--- config.mk ---
export PLATFORM = ihp-sg13g2
export DESIGN_NAME = pow_check
export DESIGN_NICKNAME = d
export VERILOG_FILES = /design/src/rtl/pow_check_pkg.sv /design/src/rtl/pow_check_sat_mul.sv /design/src/rtl/pow_check.sv
export SDC_FILE = /design/constraint.sdc
export NUM_CORES = 1
export LEC_CHECK = 0
export BUFFER_PORTS_ARGS = -buffer_cell sg13g2_buf_2
export CORE_UTILIZATION = 60
export CTS_BUF_LIST = sg13g2_buf_4 sg13g2_buf_8
export DETAILED_ROUTE_END_ITERATION = 10
export MAX_ROUTING_LAYER = Metal4
export PLACE_DENSITY = 0.74
export SKIP_CTS_REPAIR_TIMING = 1
export SYNTH_ARGS = -nofsm -noshare
export SYNTH_HDL_FRONTEND = slang
export SYNTH_SLANG_ARGS = --single-unit
--- constraint.sdc ---
create_clock -name clk -period 5.7 [get_ports clk]
set_input_delay 0.57 -clock clk [delete_from_list [all_inputs] [get_ports clk]]
set_output_delay 0.57 -clock clk [all_outputs]
set_load 0.1 [all_outputs]
--- src/rtl/pow_check_pkg.sv ---
// Shared definitions for the pow_check block: default data width and FSM state encoding.
package pow_check_pkg;

    localparam int W_DEF = 16;

    typedef enum logic [1:0] {
        IDLE = 2'd0,
        MULT = 2'd1,
        DONE = 2'd2
    } state_e;

endpackage

--- src/rtl/pow_check_sat_mul.sv ---
// Combinational W x W multiply returning the low W bits and a flag for a nonzero upper half.
module sat_mul #(
    parameter int W = 16
) (
    input  logic [W-1:0] a,
    input  logic [W-1:0] b,
    output logic [W-1:0] lo,
    output logic         ovf
);

    logic [2*W-1:0] prod;

    always_comb begin
        prod = {{W{1'b0}}, a} * {{W{1'b0}}, b};
        lo   = prod[W-1:0];
        ovf  = |prod[2*W-1:W];
    end

endmodule

--- src/rtl/pow_check.sv ---
// Recomputes c^g by repeated multiplication with saturation and qualifies the result against j.
module pow_check
    import pow_check_pkg::*;
#(
    parameter int W = W_DEF
) (
    input  logic         clk,
    input  logic         rst_n,
    input  logic         start,
    input  logic [W-1:0] c,
    input  logic [W-1:0] g,
    input  logic [W-1:0] j,
    output logic         busy,
    output logic         done,
    output logic [W-1:0] power,
    output logic         exact,
    output logic         ge,
    output logic         ovf
);

    state_e       state_q, state_d;
    logic [W-1:0] acc_q, acc_d;
    logic [W-1:0] cnt_q, cnt_d;
    logic [W-1:0] c_q, c_d;
    logic [W-1:0] j_q, j_d;
    logic [W-1:0] power_q, power_d;
    logic         exact_q, exact_d;
    logic         ge_q, ge_d;
    logic         ovf_q, ovf_d;

    logic [W-1:0] mul_lo;
    logic         mul_ovf;
    logic         ovf_hit;
    logic         load_res;

    sat_mul #(.W(W)) u_sat_mul (
        .a   (acc_q),
        .b   (c_q),
        .lo  (mul_lo),
        .ovf (mul_ovf)
    );

    always_comb begin
        state_d = state_q;
        acc_d   = acc_q;
        cnt_d   = cnt_q;
        c_d     = c_q;
        j_d     = j_q;
        ovf_hit = 1'b0;

        case (state_q)
            IDLE: begin
                if (start) begin
                    c_d     = c;
                    j_d     = j;
                    acc_d   = {{(W-1){1'b0}}, 1'b1};
                    cnt_d   = g;
                    state_d = (g == '0) ? DONE : MULT;
                end
            end
            MULT: begin
                // An overflowing multiply ends the run early; later multiplies cannot shrink it.
                if (mul_ovf) begin
                    acc_d   = '1;
                    ovf_hit = 1'b1;
                    state_d = DONE;
                end else begin
                    acc_d = mul_lo;
                    cnt_d = cnt_q - 1'b1;
                    if (cnt_q == {{(W-1){1'b0}}, 1'b1}) begin
                        state_d = DONE;
                    end
                end
            end
            DONE: begin
                state_d = IDLE;
            end
            default: begin
                state_d = IDLE;
            end
        endcase
    end

    // Result registers load on the edge entering DONE so they line up with the done pulse.
    always_comb begin
        load_res = (state_d == DONE) && (state_q != DONE);
        power_d  = power_q;
        exact_d  = exact_q;
        ge_d     = ge_q;
        ovf_d    = ovf_q;
        if (load_res) begin
            power_d = acc_d;
            ovf_d   = ovf_hit;
            exact_d = !ovf_hit && (acc_d == j_d);
            ge_d    = ovf_hit || (acc_d >= j_d);
        end
    end

    always_ff @(posedge clk or negedge rst_n) begin
        if (!rst_n) begin
            state_q <= IDLE;
            acc_q   <= '0;
            cnt_q   <= '0;
            c_q     <= '0;
            j_q     <= '0;
            power_q <= '0;
            exact_q <= 1'b0;
            ge_q    <= 1'b0;
            ovf_q   <= 1'b0;
        end else begin
            state_q <= state_d;
            acc_q   <= acc_d;
            cnt_q   <= cnt_d;
            c_q     <= c_d;
            j_q     <= j_d;
            power_q <= power_d;
            exact_q <= exact_d;
            ge_q    <= ge_d;
            ovf_q   <= ovf_d;
        end
    end

    assign busy  = (state_q != IDLE);
    assign done  = (state_q == DONE);
    assign power = power_q;
    assign exact = exact_q;
    assign ge    = ge_q;
    assign ovf   = ovf_q;

endmodule

Yosys cells after proc, flatten, opt, wreduce, memory -nomap -nowiden

Index checks and enable logic that the tools add are counted.

Multipliers: 1
Multiplexer cells: 15
Add/subtract/negate cells: 1
Equal/unequal tests: 8
Reductions and logical operators: 11
Order comparisons: 1

Operators with widths:

| cell                    | count |
|---|---|
| $mux W16                | 6 |
| $pmux W16 S2            | 2 |
| $mul A16 B16 Y32        | 1 |
| $eq A16 B1 Y1 const B   | 1 |
| $eq A16 B16 Y1          | 1 |
| $ge A16 B16 Y1          | 1 |
| $logic_not A16 Y1       | 1 |
| $reduce_or A16 Y1       | 1 |
| $sub A16 B1 Y16 const B | 1 |
| $mux W2                 | 4 |
| $ne A2 B2 Y1 const B    | 3 |
| $eq A2 B2 Y1 const B    | 2 |
| $pmux W2 S2             | 1 |
| $reduce_bool A2 Y1      | 2 |
| $reduce_and A3 Y1       | 1 |
| $eq A2 B1 Y1 const B    | 1 |
| $logic_and A1 B1 Y1     | 2 |
| $logic_not A2 Y1        | 1 |
| $mux W1                 | 2 |
| $reduce_and A2 Y1       | 1 |
| $logic_not A1 Y1        | 1 |
| $logic_or A1 B1 Y1      | 1 |

Output and inout port bits: 21
Word-level logic and storage cells: 46
Input port bits: 51
Bits in registers: 85

Depth between registers and ports, before layout

Gate-level depths: netlist of the first run.

Depth after elaboration: 6
Depth in mapped cells: 38
Depth with buffers taken out: 26

Modules after synthesis

From an unflattened synthesis of the first run, not the netlist that was laid out.

Cell total of the unflattened synthesis: 2,732
Area total of the unflattened synthesis: 31,230.2 um^2

By module, submodules not included:

| module    | times used | sequential area each (um^2) | area an instance (um^2) | cells an instance |
|---|---|---|---|---|
| sat_mul   | 1          | 0.0                         | 23,125.8                | 2,266 |
| pow_check | 1          | 4,164.0                     | 8,104.4                 | 466 |

Worst setup path after synthesis of the first run

OpenSTA, ideal clock, no wires.

Kind: register -> register
From: reg c_q[7]
To: reg exact_q, in the netlist exact
Library setup time: 127 ps
Cell stages (with the launch flop): 35
Data required time: 5,573 ps
Path buffers: 8
Period minus slack after synthesis: 4,070 ps
Path slack: 1,630 ps
Arrival: 3,943 ps
Cell sequence: dfrbpq_1 buf_16 buf_16 buf_4 a22oi_1 o21ai_1 xor2_1 xnor2_1 nand3_1 and3_1 buf_2 o21ai_1 nor2b_1 xnor2_1 a221oi_1 xor2_1 or2_1 buf_1 o21ai_1 mux2_1 or4_1 a21o_1 nor4_1 and3_1 and4_1 nand3b_1 buf_4 nor2_2 buf_8 a22oi_1 buf_4 xnor2_1 nor4_2 nand4_1 o21ai_1

Longest elaborated chain between the ends: 6
Elaborated cells between the ends (all ways): 13
Classes of those cells: mul (1); eq/ne (2); mux (6); reduce/logical (4)

RTL lines:

| item                   | RTL line                | source |
|---|---|---|
| from (decl)            | pow_check.sv:24         | `logic [W-1:0] c_q, c_d;` |
| from (signal assigned) | pow_check.sv:104        | `c_q <= '0;` |
| from (signal assigned) | pow_check.sv:114        | `c_q <= c_d;` |
| $mul A16 B16 Y32 *     | pow_check_sat_mul.sv:14 | `prod = {{W{1'b0}}, a} * {{W{1'b0}}, b};` |
| $reduce_or A16 Y1      | pow_check_sat_mul.sv:16 | `ovf = \|prod[2*W-1:W];` |
| $mux W16 *             | pow_check.sv:63         | `if (mul_ovf) begin` |
| $pmux W16 S2 *         | pow_check.sv:51         | `case (state_q)` |
| named net acc_d[15]    | pow_check.sv:22         | `logic [W-1:0] acc_q, acc_d;` |
| $eq A16 B16 Y1 *       | pow_check.sv:94         | `exact_d = !ovf_hit && (acc_d == j_d);` |
| $logic_and A1 B1 Y1 *  | pow_check.sv:94         |  |
| to (signal assigned)   | pow_check.sv:117        | `exact_q <= exact_d;` |
| to (decl)              | pow_check.sv:27         | `logic exact_q, exact_d;` |

The timed path passes the listed nets; every way through them passes the cells marked *.
A chain may end at the register's enable or synchronous reset.

Worst setup path in the final report of the first run

From: reg acc_q[2]
To: reg exact_q, in the netlist exact

Longest elaborated chain between the ends: 6
Elaborated cells between the ends (all ways): 14
Classes of those cells: mul (1); eq/ne (2); mux (7); reduce/logical (4)

RTL lines:

| item                                          | RTL line                         | source |
|---|---|---|
| from (decl)                                   | pow_check.sv:22                  |  |
| from (signal assigned)                        | pow_check.sv:102                 | `acc_q <= '0;` |
| from (signal assigned)                        | pow_check.sv:112                 | `acc_q <= acc_d;` |
| $mul A16 B16 Y32                              | pow_check_sat_mul.sv:14          |  |
| $reduce_or A16 Y1                             | pow_check_sat_mul.sv:16          |  |
| $mux W16, or another cell as far along        | pow_check.sv:63                  |  |
| $pmux W16 S2, or another cell as far along    | pow_check.sv:51                  |  |
| $eq A16 B16 Y1, or another cell as far along  | pow_check.sv:94                  |  |
| $logic_and A1 B1 Y1, on equally long branches | pow_check.sv:94, pow_check.sv:86 |  |

Parallel ways exist; a longest one is shown, timed or not.

==> flow_summary.yaml, run 1 <==
timing:
  fin_skew_ps: 10.3
  max_freq_mhz: 190
  setup_viol: 0
  fanout_violations: 1
  final.setup.tns_ps: 0
  finalCritPeriodShare_pct: 92.2
  period_needed_ps: 5250
  hold_viol: 0
  maxSlewViolCount: 0
  tightest_slew_ps: 500
  slew_headroom_pct: 80.1
drt:
  first_pass_iters: 5
  drt_iter0_drc: 1444
  post_drt_wl_per_cell_um: 24.8
  wirelength_mm: 68.2
  postRouteAntennaNets: 0
  drc_errors: 0
  vias: 18616
  vias_per_cell: 6.77
clock_tree:
  clkLatencyLatePin_ps: 240
  cts_tree: "done"
  cts_buffers: 17
  htreeDepth: 4
  ctsLongestPathBuffers: 2
  cts-root-buf: "buf_8"
  clk_pin_slew_ps: 40
  cts_num_sinks: 85
logic_synthesis:
  synth_top_cells_by_area: "xnor2_1 14%, dfrbpq_1 13%, nand2_1 9.2%, o21ai_1 7.4%, xor2_1 5.1%"
  synth.ff_latch_count: 85
  synth_top_area_share_pct: 13.8
  synth_flop_cell: "dfrbpq_1"
  syn_area_per_cell_um2: 11.9
  yosysSeqAreaShare_pct: 12.9
  synthCells: 2723
  yosys_warnings: 1
  syn_nets: 2774
  synth_top_area_cell: "xnor2_1"
  synth.cell_area_mm2: 0.0323
  ys_types: 38
place:
  dpl.hpwl_mm: 56.2
  dp_cells: 2700
  place.gp.congestion: 0.657
  portBuffers: 71
finish:
  drive_gt1_share_pct: 5.86
  fin_nets: 2791
  final_cells: 2750
  area_growth_pct: -3.78
worst_hold_path:
  hold_class: "reg -> reg"
outcome:
  violations: "fanout limit"
  outcome: "complete, but fails checks"
worst_setup_path:
  crit_slowest_cell: "a221oi_1"
  worst_setup_path_start_kind: "register"
  arrival_ps: 5350
  crit_path_end_kind: "register"
  cpPeakStageDelay_ps: 270
  required_ps: 5800
  cpMostUsedCell: "buf_1"
  critPathKind: "reg -> reg"
  cp_max_fo: 8
floorplanning:
  rows: 61
  taps: 0
  start_util_pct: 60.6
  die_h_um: 267
  die-area_mm2: 0.0713
  core_mm2: 0.0533
  pin_count: 72
  fp.dieW_um: 267
grt:
  gr-usage-all-layers_pct: 16.8
  grt_pass1_wl_mm: 108
  grt_max_degree: 17
  grt_overflow_total: 0
  grt_pass1_vias: 17186
  antenna_found_initial: 1
flow_run:
  cap_violations: 0
==> flip-flops by register name, indices dropped and copies added, names as in the netlist, 2 cells and up <==
register and count:
acc_q 16, cnt_q 16, state_q 2, c_q 16, j_q 16, power 16
==> Yosys cell counts (59+ instances only) <==
cell type and instances:
o21ai_1 265, nand2b_1 68, nand3_1 84, xor2_1 114, nand2_1 409, buf_1 118
and2_1 79, a22oi_1 83, mux2_1 65, buf_8 68, or2_1 67, xnor2_1 308
a21oi_1 147, nor2_1 148, dfrbpq_1 85, nand4_1 68, inv_1 80, a21o_1 59
==> kinds of logic (layout without fill, tap and decap cells) <==
family | Yosys count | after routing | synth area share [%]
and+or+nand+nor | 1161 | 1161 | 31.4
other | 0 | 1 | 0
DFF | 85 | 85 | 12.9
muxes | 65 | 65 | 3.65
buffers and inverters | 379 | 405 | 13.8
xor gates and xnor gates | 422 | 422 | 19.0
AOI/OAI and AO/OA | 611 | 611 | 19.2
==> cell type report <==
| type | instances | area [µm²] |
|---|---|---|
| clock buffer | 17 | 401 |
| multi-input combinational | 2259 | 23700 |
| antenna | 1 | 5.44 |
| fill | 3115 | 22300 |
| inverter | 80 | 435 |
| clock inverter | 11 | 59.9 |
| timing repair buffer | 297 | 2340 |
| sequential | 85 | 4160 |
==> cells in the final DEF, fill, tap and decap left out, types with 17 or more instances in the layout <==
master,instances
a21o_1,59
a21oi_1,147
a221oi_1,44
a22oi_1,83
and2_1,79
and3_1,27
buf_1,205
buf_2,90
buf_8,18
dfrbpq_1,85
inv_1,91
mux2_1,65
nand2_1,409
nand2_2,21
nand2b_1,68
nand3_1,84
nand4_1,68
nor2_1,148
nor2b_1,48
nor3_1,45
nor4_1,29
o21ai_1,265
or2_1,67
or3_1,17
xnor2_1,308
xor2_1,114
==> path summary, 6_finish.rpt <==
check                          start         to  slack (ps)  cells past startpoint
min                        cnt_q[15]  cnt_q[15]         310                      2
min reg2reg                cnt_q[15]  cnt_q[15]         310                      2
max                         acc_q[2]      exact         450                     30
min in group asynchronous      rst_n    j_q[12]         530                      1
max reg2reg                 acc_q[2]      exact         450                     30
max in group asynchronous      rst_n    c_q[12]        4080                      5
==> worst max-delay path: cells and delay by family (launching register included) <==
| family | cells | cell delay [ps] |
|---|---|---|
| simple gates | 9 | 1480 |
| compound gates | 8 | 1210 |
| buf+inv | 7 | 1130 |
| xor+xnor | 4 | 690 |
| mux | 2 | 370 |
| flops | 1 | 260 |
==> per-layer routing <==
layer / share of wire (%) / global-route usage, % / wire length [µm]
Metal5: 0 / - / 0
Metal4: 9.1 / 0.864 / 6230
Metal3: 40 / 17.2 / 27200
Metal2: 51 / 32.3 / 34700
==> through the flow <==
stage	hold slack (ps)	instance area (µm²)	util [%]	setup WS, ps
CTS	309	30900	57.9	198
global route	317	31100	58.3	-23.4
finish	305	31100	58.3	445
floorplan	272	32300	-	1630
detailed placement	301	30400	57.0	254
global placement	291	30400	57.0	431
Power of run 1 is not shown: default switching activity piles up to over one toggle a cycle in this logic, so the estimate is an artifact.
==> run 2: changes to the inputs <==
PLACE_DENSITY = 0.83   (was 0.74)
==> run 2 against run 1 <==
  * The flow still finishes with violations (fanout limit)
  * Worst hold slack better by 1.1 ps
  * Sequential cell count stayed put
  * Register-to-register slack worse by 110 ps
  * Largest cell class unchanged
==> flow_summary.yaml, run 2 (synthesis results as in run 1) <==
clock_tree:
  cts-root-buf: "buf_8"
  cts_tree: "done"
  cts_buffers: 17
  cts_num_sinks: 85
  clk_pin_slew_ps: 30
  htreeDepth: 4
  clkLatencyLatePin_ps: 230
  ctsLongestPathBuffers: 2
drt:
  drt_iter0_drc: 1563
  drc_errors: 0
  wirelength_mm: 68.2
  postRouteAntennaNets: 0
  vias: 18934
  post_drt_wl_per_cell_um: 24.9
  first_pass_iters: 5
  vias_per_cell: 6.90
worst_setup_path:
  reg2reg_slack_ps: 340
  reg2reg_to: "ge"
  cpMostUsedCell: "buf_1"
  reg2reg_from: "acc_q[9]"
  critPathKind: "reg -> reg"
  worst_setup_path_start_kind: "register"
  cpPeakStageDelay_ps: 330
  r2r.worst_path.cells: 30
  arrival_ps: 5460
  crit_path_end_kind: "register"
  cp_max_fo: 8
  crit_slowest_cell: "nor4_1"
  required_ps: 5800
timing:
  fin_skew_ps: 14.2
  maxSlewViolCount: 0
  max_freq_mhz: 187
  setup_viol: 0
  slew_headroom_pct: 83.1
  tightest_slew_ps: 424
  fanout_violations: 1
  finalCritPeriodShare_pct: 94.0
  hold_viol: 0
  period_needed_ps: 5360
worst_hold_path:
  hold_start: "cnt_q[15]"
  hold_path_depth: 2
  hold_class: "reg -> reg"
  worstHoldEndpoint: "cnt_q[15]"
floorplanning:
  die-area_mm2: 0.0713
  core_mm2: 0.0533
  fp.dieW_um: 267
  pin_count: 72
  rows: 61
  taps: 0
  die_h_um: 267
  start_util_pct: 60.6
grt:
  grt_max_degree: 17
  grt_pass1_wl_mm: 108
  antenna_found_initial: 0
  gr-usage-all-layers_pct: 16.6
  grt_pass1_vias: 17371
  grt_overflow_total: 0
place:
  portBuffers: 71
  dpl.hpwl_mm: 56.4
  place.gp.congestion: 0.657
finish:
  n_antenna_cell: 0
  final_common_cell: "nand2_1"
  fin_nets: 2786
  drive_gt1_share_pct: 5.72
  area_growth_pct: -3.93
  utilization_pct: 58.2
  layout_common_cells: "409 x nand2_1, 308 x xnor2_1, 265 x o21ai_1, 205 x buf_1"
outcome:
  violations: "fanout limit"
  outcome: "complete, but fails checks"
flow_run:
  cap_violations: 0
## run 2: cell count changes in the layout (fill, tap and decap cells not counted)
cell,previous run,this run
nor2_1,148,147
nor2_2,7,8
antennanp,1,0
buf_2,90,85
## run 2: worst max path at each step
stage,endpoint,slack (ps),startpoint,cells after the start
2_1_floorplan,exact,1630,c_q[7],34
3_3_place_gp,cnt_q[10],610,acc_q[9],31
3_5_place_dp,cnt_q[10],380,c_q[6],29
4_1_cts,cnt_q[10],370,c_q[6],29
5_1_grt,ge,-20,c_q[2],30
6_report,ge,340,acc_q[9],30
## run 2: per-layer routing
metal,vias up,global-route usage (%),wire (µm),part of all wire (%)
Metal1,9237,-,-,-
Metal2,8587,31.4,33700,49
Metal3,1110,17.0,27400,40
Metal4,0,1.26,7120,10
Metal5,-,-,0,0
## run 2: layout make-up
cell class                 count  area, µm²
multi-input combinational   2259      23700
timing repair buffer         292       2300
clock inverter                11       59.9
fill                        2988      22300
sequential                    85       4160
clock buffer                  17        401
inverter                      80        435
## run 2: through the flow
step | setup TNS [ps] | worst slack (ps) | std cells | instance area (µm²) | hold slack, ps
2_1_floorplan | 0 | 1630 | 2723 | 32300 | 272
3_3_place_gp | 0 | 615 | 2700 | 30400 | 293
3_5_place_dp | 0 | 385 | 2700 | 30400 | 302
4_1_cts | 0 | 367 | 2728 | 30900 | 310
5_1_grt | -15.7 | -15.7 | 2744 | 31000 | 329
6_report | 0 | 339 | 2744 | 31000 | 306
## run 2: worst max-delay path: cells and delay by family (launching register included)
| family | cells | cell delay, ps |
|---|---|---|
| buf+inv | 4 | 740 |
| mux | 1 | 120 |
| simple gates | 14 | 2320 |
| xor+xnor | 3 | 470 |
| flops | 1 | 310 |
| compound gates | 8 | 1270 |
Power of run 2 is left out for the same reason.
==> run 3: changes to the inputs <==
SETUP_SLACK_MARGIN = 0.4   (was default)
==> run 3 against run 2 <==
  * The run still ends with fanout limit unresolved
  * Sequential share of layout area is 0.25 points lower
  * Setup slack better by 220 ps
  * Count of clock-buffer cells in the layout stayed put
  * Register-to-register slack better by 220 ps
  * Via count is 2.0% higher
  * Highest routed layer unchanged
==> flow_summary.yaml, run 3 (synthesis results as in run 1) <==
outcome:
  outcome: "complete, but fails checks"
  violations: "fanout limit"
timing:
  period_needed_ps: 5140
  final.setup.tns_ps: 0
  rsz0062_at_grt: "false"
  slew_headroom_pct: 82.6
  tightest_slew_ps: 437
  max_freq_mhz: 195
  setup_viol: 0
  fin_hold_ws_ps: 309
  fanout_violations: 1
  maxSlewViolCount: 0
  finalCritPeriodShare_pct: 90.1
  hold_viol: 0
  fin_skew_ps: 14.9
finish:
  area_growth_pct: -1.64
  final_common_cell: "nand2_1"
  regArea_mm2: 0.00418
  layout_common_cells: "407 x nand2_1, 308 x xnor2_1, 265 x o21ai_1, 251 x buf_1"
  n_antenna_cell: 0
  fin_nets: 2867
  drive_gt1_share_pct: 7.54
  num-fill-cells: 2968
  multi_input_comb_area_mm2: 0.0237
  final_cells: 2825
  fin_area_mm2: 0.0318
grt:
  gr-usage-all-layers_pct: 16.6
  grt_overflow_total: 0
  grt_pass1_vias: 17371
  antenna_found_initial: 0
  grt_max_degree: 17
  grt_pass1_wl_mm: 108
drt:
  drc_errors: 0
  postRouteAntennaNets: 0
  post_drt_wl_per_cell_um: 24.6
  vias_per_cell: 6.84
  vias: 19309
  drt_iter0_drc: 1795
  wirelength_mm: 69.6
  first_pass_iters: 5
worst_hold_path:
  hold_class: "reg -> reg"
floorplanning:
  die_h_um: 267
  start_util_pct: 60.6
  core_mm2: 0.0533
  pin_count: 72
  die-area_mm2: 0.0713
  taps: 0
  fp.dieW_um: 267
  rows: 61
clock_tree:
  cts_tree: "done"
  clkLatencyLatePin_ps: 230
  cts-root-buf: "buf_8"
  cts_num_sinks: 85
  ctsLongestPathBuffers: 2
  clk_pin_slew_ps: 40
  cts_buffers: 17
  htreeDepth: 4
worst_setup_path:
  cpMostUsedCell: "buf_2"
  arrival_ps: 5230
  crit_path_end_kind: "register"
  worst_setup_path_start_kind: "register"
  cp_max_fo: 8
  crit_slowest_cell: "dfrbpq_1"
  critPathKind: "reg -> reg"
  cpPeakStageDelay_ps: 260
  required_ps: 5800
place:
  portBuffers: 71
  place.gp.congestion: 0.657
  dpl_cell_area_mm2: 0.0304
  dpl.hpwl_mm: 56.4
  dp_cells: 2700
flow_run:
  cap_violations: 0
run 3: cell types whose count changed in the layout (fill, tap and decap cells not counted), sizes merged:
cell,before,now
buf,309,390
run 3: layout make-up:
cell class,count,area share [%]
multi-input combinational,2259,74.7
sequential,85,13.2
timing repair buffer,373,9.30
inverter,80,1.37
clock buffer,17,1.26
clock inverter,11,0.188
run 3: path summary, 6_finish.rpt:
| kind | slack (ps) | start | cells after the start | endpoint |
|---|---|---|---|---|
| worst max-delay path | 560 | acc_q[5] | 33 | ge |
| max in group asynchronous | 4290 | rst_n | 4 | acc_q[8] |
| worst min register to register | 310 | cnt_q[15] | 2 | cnt_q[15] |
| min in group asynchronous | 570 | rst_n | 1 | cnt_q[11] |
| worst min-delay path | 310 | cnt_q[15] | 2 | cnt_q[15] |
| worst max register to register | 560 | acc_q[5] | 33 | ge |
run 3: metal layers:
layer   GRT usage, %  wire [µm]  vias to the layer above
Metal1             -          -                     9411
Metal2          31.4      34400                     8731
Metal4          1.26       7450                        0
Metal3          17.0      27700                     1167
Metal5             -          0                        -
run 3: per-stage QoR:
| stage | util, % | setup slack, ps |
|---|---|---|
| 2_1_floorplan | - | 1630 |
| 3_3_place_gp | 57.0 | 615 |
| 3_5_place_dp | 57.0 | 385 |
| 4_1_cts | 57.9 | 367 |
| 5_1_grt | 59.6 | 266 |
| 6_report | 59.6 | 563 |
run 3: worst max-delay path: cells and delay by family (launching register included):
family	cells	cell delay (ps)
DFF	1	260
AOI/OAI and AO/OA	9	1170
buffers and inverters	8	1110
xor gates and xnor gates	4	650
muxes	1	200
and+or+nand+nor	11	1620
Power of run 3 is left out for the same reason.
